## config.mk

```make
export PLATFORM = ihp-sg13g2
export DESIGN_NAME = spi_shift_ctrl
export DESIGN_NICKNAME = d
export VERILOG_FILES = /design/src/rtl/spi_shift_ctrl.sv
export SDC_FILE = /design/constraint.sdc
export NUM_CORES = 1
export LEC_CHECK = 0
export ABC_AREA = 1
export BUFFER_PORTS_ARGS = -buffer_cell sg13g2_buf_2
export CAP_MARGIN = 10
export CORE_UTILIZATION = 45
export CTS_CLUSTER_SIZE = 8
export DETAILED_ROUTE_END_ITERATION = 7
export MAX_ROUTING_LAYER = Metal4
export PLACE_DENSITY = 0.69
export SETUP_SLACK_MARGIN = 0.5
export SLEW_MARGIN = 30
export SYNTH_ARGS = -nofsm -noshare
export SYNTH_HDL_FRONTEND = slang
export SYNTH_SLANG_ARGS = --single-unit
```

## constraint.sdc

```tcl
create_clock -name clk -period 1.1 [get_ports clk]
set_input_delay 0.055 -clock clk [delete_from_list [all_inputs] [get_ports clk]]
set_output_delay 0.055 -clock clk [all_outputs]
set_load 0.02 [all_outputs]
```

## src/rtl/spi_shift_ctrl.sv

```systemverilog
`default_nettype none
// +----------------------------------------------------------------------------+
// | Module      : spi_shift_ctrl                                               |
// | Description : Mode-0 SPI shift controller. Accepts a parallel word over    |
// |               valid/ready, shifts it out MSB-first on mosi while shifting  |
// |               miso into a receive register; programmable sclk divider.     |
// | Revision    : 1.0 - initial release                                        |
// +----------------------------------------------------------------------------+
module spi_shift_ctrl #(
  parameter int WIDTH     = 8,
  parameter int DIV_WIDTH = 8
) (
  input  logic                 clk,
  input  logic                 clr_n,
  input  logic [WIDTH-1:0]     tx_data,
  input  logic                 tx_valid,
  output logic                 tx_ready,
  input  logic [DIV_WIDTH-1:0] clk_div,
  input  logic                 abort,
  output logic [WIDTH-1:0]     rx_data,
  output logic                 rx_valid,
  output logic                 busy,
  output logic                 sclk,
  output logic                 cs_n,
  output logic                 mosi,
  input  logic                 miso
);

  localparam int CNT_W = $clog2(WIDTH);
  localparam logic [CNT_W-1:0] LAST_BIT = CNT_W'(WIDTH - 1);

  typedef enum logic [1:0] {
    IDLE  = 2'd0,
    SETUP = 2'd1,
    SHIFT = 2'd2,
    DONE  = 2'd3
  } state_t;

  state_t               state_q, state_d;
  logic [WIDTH-1:0]     tx_shift_q, tx_shift_d;
  logic [WIDTH-1:0]     rx_shift_q, rx_shift_d;
  logic [DIV_WIDTH-1:0] div_q, div_d;
  logic [DIV_WIDTH-1:0] div_cnt_q, div_cnt_d;
  logic [CNT_W-1:0]     bit_cnt_q, bit_cnt_d;
  logic                 sclk_q, sclk_d;
  logic                 cs_n_q, cs_n_d;
  logic                 mosi_q, mosi_d;
  logic [WIDTH-1:0]     rx_data_q, rx_data_d;
  logic                 rx_valid_q, rx_valid_d;
  logic                 tick;

  assign tx_ready = (state_q == IDLE);
  assign busy     = ~tx_ready;
  assign rx_data  = rx_data_q;
  assign rx_valid = rx_valid_q;
  assign sclk     = sclk_q;
  assign cs_n     = cs_n_q;
  assign mosi     = mosi_q;

  // Next-state and next-output computation for the transfer sequencer.
  always_comb begin
    state_d    = state_q;
    tx_shift_d = tx_shift_q;
    rx_shift_d = rx_shift_q;
    div_d      = div_q;
    bit_cnt_d  = bit_cnt_q;
    sclk_d     = sclk_q;
    cs_n_d     = cs_n_q;
    rx_data_d  = rx_data_q;
    rx_valid_d = 1'b0;
    // Half-period timer: tick marks the last clk of each sclk half-period;
    // wrapping to zero on tick also clears it on every state change.
    tick       = (div_cnt_q == div_q);
    div_cnt_d  = tick ? '0 : div_cnt_q + DIV_WIDTH'(1);

    if (state_q != IDLE && abort) begin
      // Cancel: drop the partial word, leave rx_data untouched.
      state_d   = IDLE;
      sclk_d    = 1'b0;
      cs_n_d    = 1'b1;
      div_cnt_d = '0;
    end else begin
      case (state_q)
        IDLE: begin
          div_cnt_d = '0;
          if (tx_valid) begin
            state_d    = SETUP;
            tx_shift_d = tx_data;
            rx_shift_d = '0;
            div_d      = clk_div;
            bit_cnt_d  = '0;
            cs_n_d     = 1'b0;
            sclk_d     = 1'b0;
          end
        end
        SETUP: begin
          // First rising edge: MSB has been on mosi for one half-period.
          if (tick) begin
            rx_shift_d = {rx_shift_q[WIDTH-2:0], miso};
            sclk_d     = 1'b1;
            state_d    = SHIFT;
          end
        end
        SHIFT: begin
          if (tick) begin
            if (sclk_q) begin
              // Falling edge: present the next bit, or finish after the last.
              sclk_d = 1'b0;
              if (bit_cnt_q == LAST_BIT) begin
                state_d = DONE;
              end else begin
                bit_cnt_d  = bit_cnt_q + CNT_W'(1);
                tx_shift_d = tx_shift_q << 1;
              end
            end else begin
              // Rising edge: sample the peripheral's bit.
              sclk_d     = 1'b1;
              rx_shift_d = {rx_shift_q[WIDTH-2:0], miso};
            end
          end
        end
        DONE: begin
          // Hold cs_n low one more half-period before releasing the slave.
          if (tick) begin
            state_d    = IDLE;
            cs_n_d     = 1'b1;
            sclk_d     = 1'b0;
            rx_data_d  = rx_shift_q;
            rx_valid_d = 1'b1;
          end
        end
        default: begin
          state_d = IDLE;
        end
      endcase
    end

    // mosi always reflects the MSB of the shift register while selected.
    mosi_d = (state_d == IDLE) ? 1'b0 : tx_shift_d[WIDTH-1];
  end

  // State and output registers with asynchronous clear.
  always_ff @(posedge clk or negedge clr_n) begin
    if (!clr_n) begin
      state_q    <= IDLE;
      tx_shift_q <= '0;
      rx_shift_q <= '0;
      div_q      <= '0;
      div_cnt_q  <= '0;
      bit_cnt_q  <= '0;
      sclk_q     <= 1'b0;
      cs_n_q     <= 1'b1;
      mosi_q     <= 1'b0;
      rx_data_q  <= '0;
      rx_valid_q <= 1'b0;
    end else begin
      state_q    <= state_d;
      tx_shift_q <= tx_shift_d;
      rx_shift_q <= rx_shift_d;
      div_q      <= div_d;
      div_cnt_q  <= div_cnt_d;
      bit_cnt_q  <= bit_cnt_d;
      sclk_q     <= sclk_d;
      cs_n_q     <= cs_n_d;
      mosi_q     <= mosi_d;
      rx_data_q  <= rx_data_d;
      rx_valid_q <= rx_valid_d;
    end
  end

endmodule
`default_nettype wire

```

Word-level counts from Yosys, hierarchy flattened --
Cells that the tools add are included.
Storage, ports and cells: register bits after elaboration 49, bits of input ports 21, output and inout port bits 14, logic and storage cells 84
Operators by class: $add $sub $neg 2, equality and inequality tests 15, multiplexer cells 40, bitwise gates (word level) 2, reductions and logical operators 13
Operators by type and width (number):
- two-way mux 8 bit | 12
- case mux 8 bit (3 select lines) | 1
- case mux 8 bit (2 select lines) | 1
- two-way mux 2 bit | 7
- two-way mux 3 bit | 4
- != test 2 bit (second input constant) | 6
- AND reduction 6 bit | 2
- two-way mux 1 bit | 11
- != test 3 bit (second input constant) | 3
- AND reduction 3 bit | 3
- adder 8 x 1 -> 8 bit (second input constant) | 1
- equality test 8 bit | 1
- case mux 2 bit (4 select lines) | 1
- case mux 3 bit (2 select lines) | 1
- nonzero test 3 bit | 2
- equality test 2 bit (second input constant) | 2
- logical NOT 2 bit | 2
- case mux 1 bit (4 select lines) | 1
- AND reduction 4 bit | 1
- nonzero test 2 bit | 2
- adder 3 x 1 -> 3 bit (second input constant) | 1
- equality test 3 bit (second input constant) | 1
- != test 3 x 2 -> 1 bit (second input constant) | 1
- equality test 2 x 1 -> 1 bit (second input constant) | 1
- other kinds (3) | 4

Longest topological paths before layout --
Gate-level depths: netlist of run 1.
word-level depth 8, gate-level depth with buffers 12, depth with buffers taken out 12

Least setup slack after synthesis of run 1 --
OpenSTA, ideal clock, no wires.
path kind reg2reg, start point register state_q[0], end point register rx_shift_q[5], setup time 126 ps, arrival 993 ps, data required time 974 ps, path slack -19 ps, stages on the path, launching flop included 10, path buffers 2, clock period less this slack 1119 ps, path through dfrbpq_1 > nor2_2 > nand2_1 > inv_2 > nor2_1 > a221oi_1 > buf_2 > buf_8 > nand3_1 > o21ai_1
Between the ends: elaborated cells between the ends (all ways) 13, classes of those cells 6 x eq/ne; 1 x mux; 1 x bitwise; 5 x reduce/logical
RTL lines:
- start, declared | RTL line 39 | state_t state_q, state_d;
- start signal, assigned | RTL line 157 | state_q <= state_d;
- logical NOT 2 bit (*)
- net tx_ready | RTL line 17 | output logic tx_ready,
- != test 2 bit (no source line) / nonzero test 3 bit (equally long branches)
- AND reduction 6 bit (no source line)
- end signal, assigned | RTL line 159 | rx_shift_q <= rx_shift_d;
- end, declared | RTL line 41 | logic [WIDTH-1:0] rx_shift_q, rx_shift_d;
Mark *: on every way through the listed nets, which the timed path passes. The rest lies on a longest branch. A chain may end at the register's enable or synchronous reset.

Final worst setup path of run 1 --
start point register div_q[5], end point register bit_cnt_q[2]
Between the ends: word-level cells in the longest chain between the ends 3
Ends and longest elaborated chain:
- start, declared | RTL line 42 | logic [DIV_WIDTH-1:0] div_q, div_d;
- start signal, assigned | RTL line 160 | div_q <= div_d;
- equality test 8 bit | RTL line 73 | tick = (div_cnt_q == div_q);
- != test 2 bit (no source line)
- AND reduction 6 bit (no source line)
- end signal, assigned | RTL line 162 | bit_cnt_q <= bit_cnt_d;
- end, declared | RTL line 44 | logic [CNT_W-1:0] bit_cnt_q, bit_cnt_d;
No other way between the ends.

==> reports/metrics.csv, run 1 <==
metric,value,unit
status,"finished, violations left",
failed_checks,setup timing,
cts_buffers,9,
initial_core_util,47.4,%
drt-pass1-iter-count,5,
worstSetupEndpointType,register,
synthCells,232,
portBuffers,34,
routed_wirelength,8220,um
root_buffer,buf_4,
hold_path.class,primary input to register,
routed-wl-metal3,3280,um
fin_nets,396,
period_needed,1.24,ns
syn_to_final_growth,47.2,%
multiInputGateArea,1590,um2
finalSetupViolations,32,
routabilityCongestion,0.605,
crit_type,register to register,
io-pin-count,35,
die_w,130,um
tritoncts,built,
path_delay_family,simple AND/OR/NAND/NOR gates,
final_core_util,69.8,%
wl_per_cell,21.6,um
cp.arrival,1.34,ns
antenna_left,0,
crit_slowest_cell,dfrbpq_2,
cp_cell_sequence,"xnor2_1, nand2_2, nor2_2, buf_1, buf_1, nand4_1, inv_1, buf_8, nand3_1, o21ai_1",
clock_path_buffers,2,
cp_num_buf_inv,4,
layout_common_cells,"67 x buf_1, 35 x buf_2, 26 x dfrbpq_1",
track_usage,9.39,%
synthesis.area,4070,um2
leakagePower,0.213,uW
first_global_vias,2152,
dieArea,16900,um2
relSlewSlack,91.8,%
place_area,4900,um2
max-cap-violations,0,
fmax,804,MHz
place_ws,-0.122,ns
taps,0,
clk_latency,0.23,ns
pwr_density_cell,1020,nW/um2
syn_area_per_cell,17.5,um2
ys_seq_area_share,59.0,%
fin_hold_ws,0.0175,ns
syn-num-nets,253,
stdcell_area,5990,um2
dp_hpwl,5640,um
drv_fanout,0,
ir_drop,9.55,mV
drc_errors,0,
period_share,113,%
core-area,8580,um2
antenna_found_initial,0,
drive_gt1_share,39.7,%
cp_max_fo,8,
crit_path_start_kind,register,
antenna_cells,0,
yosysWarnings,1,
worstMarginPinSlew,0.204,ns
overflow,0,
grt_pass1_wl,12800,um
path_common_cell,buf_1,
drt_iter0_markers,96,
nFillCells,389,
dieHeight,130,um
report.final.slew_viol_count,0,
skew,0.00633,ns
required,1.20,ns
finalWorstSetupSlack,-0.144,ns
grt_max_degree,9,
synth_cell_types,25,
dr_wl_metal4,153,um
dr_total_vias,2061,
via_per_inst,5.42,
power,6130,uW
path_clk_slew,0.05,ns
slowest_delay,0.20,ns
synth-seq-cells,49,
wl_metal2,4790,um
mostFrequentLayoutCell,buf_1,
rsz0062_at_grt,yes,
ff_latch_area,2440,um2
final_hold_viol_count,0,
num_rows,24,
htreeDepth,3,
clock-sinks,49,
registers in the layout, indices dropped and copies added (netlist names):
name,flops
mosi,1
rx_valid,1
rx_shift_q,8
rx_data,8
bit_cnt_q,3
div_q,8
tx_shift_q,8
state_q,2
cs_n,1
sclk,1
div_cnt_q,8
what timing repair did:
action                     4_1_cts  5_1_grt
pin swaps                        9       18
hold endpoints to repair         7        2
setup endpoints to repair       58       62
cloned                           0        0
setup buffers                   14       16
hold buffers                     8        2
gates resized for setup         60       31
layer usage:
metal / vias up / GRT usage [%] / share of wire, %
Metal1: 1096 / - / -
Metal2: 936 / 17.8 / 58
Metal3: 29 / 9.92 / 40
Metal4: 0 / 0.220 / 1.9
Metal5: - / - / 0
power breakdown:
group | switching, uW | internal (uW) | total [uW]
logic | 948 | 1210 | 2150
registers | 181 | 3080 | 3260
clock network | 399 | 321 | 719
cells in the mapped netlist (all sizes together):
| cell type | n | area share [%] |
|---|---|---|
| a21oi | 13 | 2.9 |
| a221oi | 2 | 0.71 |
| a22oi | 6 | 1.6 |
| buf | 5 | 1.9 |
| dfrbpq | 49 | 59 |
| inv | 30 | 4.2 |
| mux2 | 8 | 3.6 |
| nand2 | 32 | 6.1 |
| nand2b | 5 | 1.1 |
| nand3 | 10 | 2.2 |
| nand4 | 1 | 0.27 |
| nor2 | 27 | 5.1 |
| nor2b | 3 | 0.76 |
| nor3 | 10 | 2.4 |
| nor4 | 1 | 0.27 |
| o21ai | 21 | 4.7 |
| xnor2 | 9 | 3.2 |
final cells by class:
| class | instances | area share (%) |
|---|---|---|
| Multi-Input combinational cell | 148 | 26.6 |
| Clock inverter | 7 | 0.636 |
| Clock buffer | 9 | 2.18 |
| Sequential cell | 49 | 40.8 |
| Timing Repair Buffer | 137 | 26.6 |
| Inverter | 30 | 3.15 |
worst reg2reg max path, stage by stage (launching register included):
cell	delay, ns
dfrbpq_2	0.20
xnor2_1	0.10
nand2_2	0.08
nor2_2	0.09
buf_1	0.09
buf_1	0.08
nand4_1	0.17
inv_1	0.09
buf_8	0.10
nand3_1	0.07
o21ai_1	0.05
kinds of logic (layout without fill, tap and decap cells):
family / after synthesis / count (layout) / share of synthesized area (%)
DFF: 49 / 49 / 59.0
buffers and inverters: 35 / 183 / 6.11
AOI/OAI and AO/OA: 42 / 42 / 9.90
xor gates and xnor gates: 9 / 9 / 3.21
and+or+nand+nor: 89 / 89 / 18.2
muxes: 8 / 8 / 3.57
worst paths after layout:
check	from	to	slack, ns	cells past startpoint
setup reg to reg	div_q[5]$_DFFE_PN0P_	bit_cnt_q[2]$_DFFE_PN0P_	-0.14	10
max in group asynchronous	clr_n	div_q[4]$_DFFE_PN0P_	0.66	3
setup / recovery	div_q[5]$_DFFE_PN0P_	bit_cnt_q[2]$_DFFE_PN0P_	-0.14	10
hold reg to reg	rx_shift_q[5]$_DFFE_PN0P_	rx_shift_q[6]$_DFFE_PN0P_	0.29	2
hold / removal	clk_div[7]	div_q[7]$_DFFE_PN0P_	0.02	2
min in group asynchronous	clr_n	rx_data[4]$_DFFE_PN0P_	0.06	1
through the flow:
stage / TNS [ns] / std cells
finish: -2.61 / 380
global route: -6.54 / 380
CTS: -1.36 / 362
floorplan: 0 / 232
detailed placement: -2.20 / 324
global placement: -0.824 / 324
No activity file was read; power rests on OpenSTA's default activity.
==> run 2: changes to the inputs <==
GPL_ROUTABILITY_DRIVEN = 1   (was unset)
PLACE_DENSITY = 0.66   (was 0.69)
SKIP_CTS_REPAIR_TIMING = 1   (was unset)
clock period = 1.4 ns   (was 1.1 ns; I/O delays follow)
==> run 2 against run 1 <==
The flow now finishes without violations. Clock power down 22%. Clock-buffer cell count unchanged. Cell area down 10%. Critical path type unchanged. Via count down 9.4%. Largest cell class unchanged. Utilization down 7.1 points. Sequential share of layout area up 4.2 points. First-iteration DRC count up 10%. Sequential power down 21%. Flip-flop and latch count unchanged. Routed wire length down 10%. Largest power group unchanged.
==> reports/metrics.csv, run 2 (synthesis results as in run 1) <==
metric,value,unit
drc_errors,0,
required,1.50,ns
power.switching,1130,uW
clock_path_buffers,2,
drt_iter0_markers,106,
track_usage,8.09,%
path_delay_family,simple AND/OR/NAND/NOR gates,
cp_max_fo,5,
fmax,793,MHz
wl_per_cell,21.9,um
drt-pass1-iter-count,4,
startpoint,div_cnt_q[0]$_DFF_PN0_,
num_rows,24,
seq_power_share,56.2,%
ir_drop,18.9,mV
finalSetupViolations,0,
portBuffers,34,
grt_pass1_wl,11000,um
pwr-share-comb,31.5,%
crit_slowest_cell,dfrbpq_2,
path_common_cell,buf_2,
clockPowerShare,12.3,%
antenna_left,0,
netSwitchingFraction,24.8,%
fin_nets,352,
mostFrequentLayoutCell,buf_2,
place_ws,0.0756,ns
period_needed,1.26,ns
antenna_cells,0,
cp.arrival,1.37,ns
routed_wirelength,7370,um
leakagePower,0.233,uW
max-cap-violations,0,
dr_wl_metal4,153,um
clock-sinks,49,
status,"finished, final reports clean",
relSlewSlack,90.8,%
slowest_delay,0.21,ns
cts_buffers,9,
io-pin-count,35,
crit_type,register to register,
cp_cell_sequence,"xnor2_1, nand2_1, nor2_2, nand2_2, a221oi_1, buf_2, buf_2, nand3_1, o21ai_1",
rsz0062_at_grt,yes,
cp_num_buf_inv,2,
pwr_density_cell,846,nW/um2
ff_latch_area,2420,um2
taps,0,
routed-wl-metal3,3080,um
drv_fanout,0,
wl_metal2,4140,um
worstSetupEndpointType,register,
first_global_vias,1822,
final.setup.tns,0,ns
report.final.slew_viol_count,0,
initial_core_util,47.4,%
dieHeight,130,um
multiInputGateArea,1600,um2
final_hold_viol_count,0,
skew,0.00676,ns
finalWorstSetupSlack,0.138,ns
antenna_found_initial,0,
htreeDepth,3,
min_from,tx_data[0],
crit_path_start_kind,register,
core-area,8580,um2
overflow,0,
layout_common_cells,"42 x buf_2, 38 x buf_1, 37 x dfrbpq_1",
drive_gt1_share,39.0,%
tritoncts,built,
path_clk_slew,0.05,ns
routabilityCongestion,0.590,
dp_hpwl,5160,um
power,4550,uW
dieArea,16900,um2
hold_path.class,primary input to register,
intPower,3420,uW
dr_total_vias,1867,
root_buffer,buf_4,
period_share,90.1,%
syn_to_final_growth,32.2,%
clk_latency,0.24,ns
nFillCells,444,
die_w,130,um
grt_max_degree,9,
via_per_inst,5.56,
reg2reg_from,div_cnt_q[0]$_DFF_PN0_,
worstMarginPinSlew,0.230,ns
run 2: area by class of cell:
cell class              instances  area share, %
clock buffers                   9           2.43
clock inverters                 7          0.708
inverters                      30           3.61
multi-input cells             148           29.8
flip-flops and latches         49           45.0
repair buffers                 93           18.4
run 2: path summary, 6_finish.rpt:
path / endpoint / cells past startpoint / slack [ns]
min: tx_shift_q[0]$_DFFE_PN0P_ / 3 / 0.01
max: rx_shift_q[5]$_DFFE_PN0P_ / 9 / 0.14
min in group asynchronous: rx_data[5]$_DFFE_PN0P_ / 1 / 0.03
min reg2reg: div_cnt_q[0]$_DFF_PN0_ / 1 / 0.28
max in group asynchronous: div_q[1]$_DFFE_PN0P_ / 3 / 0.87
max reg2reg: rx_shift_q[5]$_DFFE_PN0P_ / 9 / 0.14
run 2: layer usage:
metal | vias to the layer above | share of wire, % | global-route usage [%]
Metal2 | 837 | 56 | 15.0
Metal4 | 0 | 2.1 | 0
Metal5 | - | 0 | -
Metal3 | 26 | 42 | 8.97
Metal1 | 1004 | - | -
run 2: tightest hold or removal path, stage by stage:
cell and delay, ns:
buf_2 0.06, inv_1 0.03, o21ai_1 0.05
run 2: per-stage QoR:
| step | cell area (um2) | util [%] | cells | hold WS [ns] |
|---|---|---|---|---|
| global placement | 4500 | 52.5 | 280 | 0.247 |
| CTS | 4670 | 54.4 | 296 | -0.000299 |
| detailed placement | 4500 | 52.5 | 280 | 0.256 |
| finish | 5380 | 62.7 | 336 | 0.0109 |
| global route | 5380 | 62.7 | 336 | -0.00144 |
| floorplan | 4120 | - | 232 | 0.130 |
run 2: power groups by stage:
stage / Sequential [uW] / Combinational, uW / Clock, uW
detailed placement: 2580 / 928 / 0
finish: 2560 / 1430 / 562
global route: 2590 / 1570 / 630
global placement: 2570 / 915 / 0
CTS: 2550 / 933 / 578
floorplan: 2550 / 720 / 0
==> run 3: changes to the inputs <==
CORE_UTILIZATION = 56   (was 45)
PLACE_DENSITY = unset   (was 0.66)
PLACE_DENSITY_LB_ADDON = 0.2   (was unset)
TNS_END_PERCENT = 5   (was unset)
==> run 3 against run 2 <==
Utilization rose by 3.8 points. Sequential power about the same. Worst setup slack improved by 0.023 ns. Global-route usage rose by 1.1 points. Largest power group unchanged. Largest cell class unchanged. Critical endpoint is now rx_shift_q[0]$_DFFE_PN0P_.
==> reports/metrics.csv, run 3 (synthesis results as in run 1) <==
metric,value,unit
dieHeight,120,um
overflow,0,
antenna_found_initial,0,
ir_drop,7.00,mV
cp.arrival,1.34,ns
taps,0,
drive_gt1_share,23.0,%
hold_path.class,primary input to register,
stdcell_count,304,
reg2reg_from,div_q[3]$_DFFE_PN0P_,
track_usage,9.15,%
period_share,88.5,%
status,"finished, final reports clean",
fmax,807,MHz
leakagePower,0.169,uW
wl_per_cell,21.3,um
dieArea,14500,um2
portBuffers,34,
relSlewSlack,90.9,%
holdPathStages,2,
required,1.50,ns
tritoncts,built,
period_needed,1.24,ns
rr_endpoint,rx_shift_q[0]$_DFFE_PN0P_,
max-cap-violations,0,
syn_to_final_growth,15.6,%
routabilityCongestion,0.583,
grt_pass1_wl,10600,um
antenna_cells,0,
clock_path_buffers,2,
drt-pass1-iter-count,4,
cp_max_fo,6,
maxUsedRoutingLayer,Metal4,
drc_errors,0,
dr_wl_metal4,86,um
crit_type,register to register,
report.final.slew_viol_count,0,
r2r_slack,0.16,ns
worst_r2r_path_depth,8,
via_per_inst,5.65,
drt_iter0_markers,79,
final.setup.tns,0,ns
antenna_left,0,
mostFrequentLayoutCell,dfrbpq_1,
ff_latch_area,2420,um2
root_buffer,buf_4,
rsz0062_at_grt,yes,
multiInputGateArea,1430,um2
placedCellCount,283,
finalSetupViolations,0,
die_w,120,um
dp_hpwl,5030,um
initial_core_util,57.6,%
worstSetupEndpointType,register,
layout_common_cells,"40 x dfrbpq_1, 36 x buf_2, 33 x inv_1",
worstMarginPinSlew,0.228,ns
io-pin-count,35,
wl_metal2,3550,um
skew,0.00721,ns
nFillCells,359,
crit_path_start_kind,register,
fin_nets,320,
first_global_vias,1807,
path_clk_slew,0.05,ns
pwr_density_cell,860,nW/um2
num_rows,22,
core-area,7070,um2
dr_total_vias,1719,
clk_latency,0.23,ns
drv_fanout,0,
htreeDepth,3,
min_from,abort,
final_hold_viol_count,0,
hold_end,rx_valid$_DFF_PN0_,
grt_max_degree,9,
routed_wirelength,6490,um
clock-sinks,49,
cts_buffers,9,
routed-wl-metal3,2850,um
-- run 3: metrics by stage --
stage / power, uW / hold WS, ns / utilization, % / cell area [um2] / worst slack [ns]
after CTS: 4020 / 0.00354 / 65.7 / 4640 / 0.0807
after global placement: 3430 / 0.245 / 63.3 / 4470 / 0.148
after floorplan: 3220 / 0.130 / - / 4080 / 0.301
after detailed placement: 3470 / 0.252 / 63.3 / 4470 / 0.0809
after global routing: 4260 / 0.00415 / 66.5 / 4700 / 0.0588
final: 4040 / 0.0116 / 66.5 / 4700 / 0.161
-- run 3: routing by layer --
layer | track usage (%) | up-vias
Metal2 | 16.9 | 755
Metal4 | 0 | 0
Metal5 | - | -
Metal3 | 10.3 | 22
Metal1 | - | 942
-- run 3: worst max-delay path: stages, from the launching register on --
cell      delay [ns]
dfrbpq_2        0.20
xnor2_1         0.10
nand2_1         0.08
nor2_2          0.09
nand2_2         0.11
a221oi_1        0.22
buf_1           0.17
nand3_1         0.09
o21ai_1         0.05
-- run 3: final cells by class --
cell class / count / share of cell area (%)
clock inverter: 7 / 0.810
multi-input combinational: 148 / 30.3
sequential: 49 / 51.4
clock buffer: 9 / 2.78
timing repair buffer: 61 / 11.0
inverter: 30 / 3.71
-- run 3: worst max-delay path by stage --
stage,from,end,slack (ns),cells after the start
global placement,div_cnt_q[0]$_DFF_PN0_,rx_shift_q[5]$_DFFE_PN0P_,0.15,8
detailed placement,div_cnt_q[2]$_DFF_PN0_,rx_shift_q[4]$_DFFE_PN0P_,0.08,8
global route,div_cnt_q[0]$_DFF_PN0_,bit_cnt_q[1]$_DFFE_PN0P_,0.06,11
CTS,div_cnt_q[2]$_DFF_PN0_,rx_shift_q[5]$_DFFE_PN0P_,0.08,8
finish,div_q[3]$_DFFE_PN0P_,rx_shift_q[0]$_DFFE_PN0P_,0.16,8
floorplan,div_q[3]$_DFFE_PN0P_,rx_shift_q[5]$_DFFE_PN0P_,0.30,9
-- run 3: power breakdown --
| part | total, uW | internal (uW) | switching (uW) |
|---|---|---|---|
| registers | 2550 | 2400 | 152 |
| clock network | 559 | 252 | 307 |
| logic | 931 | 412 | 520 |
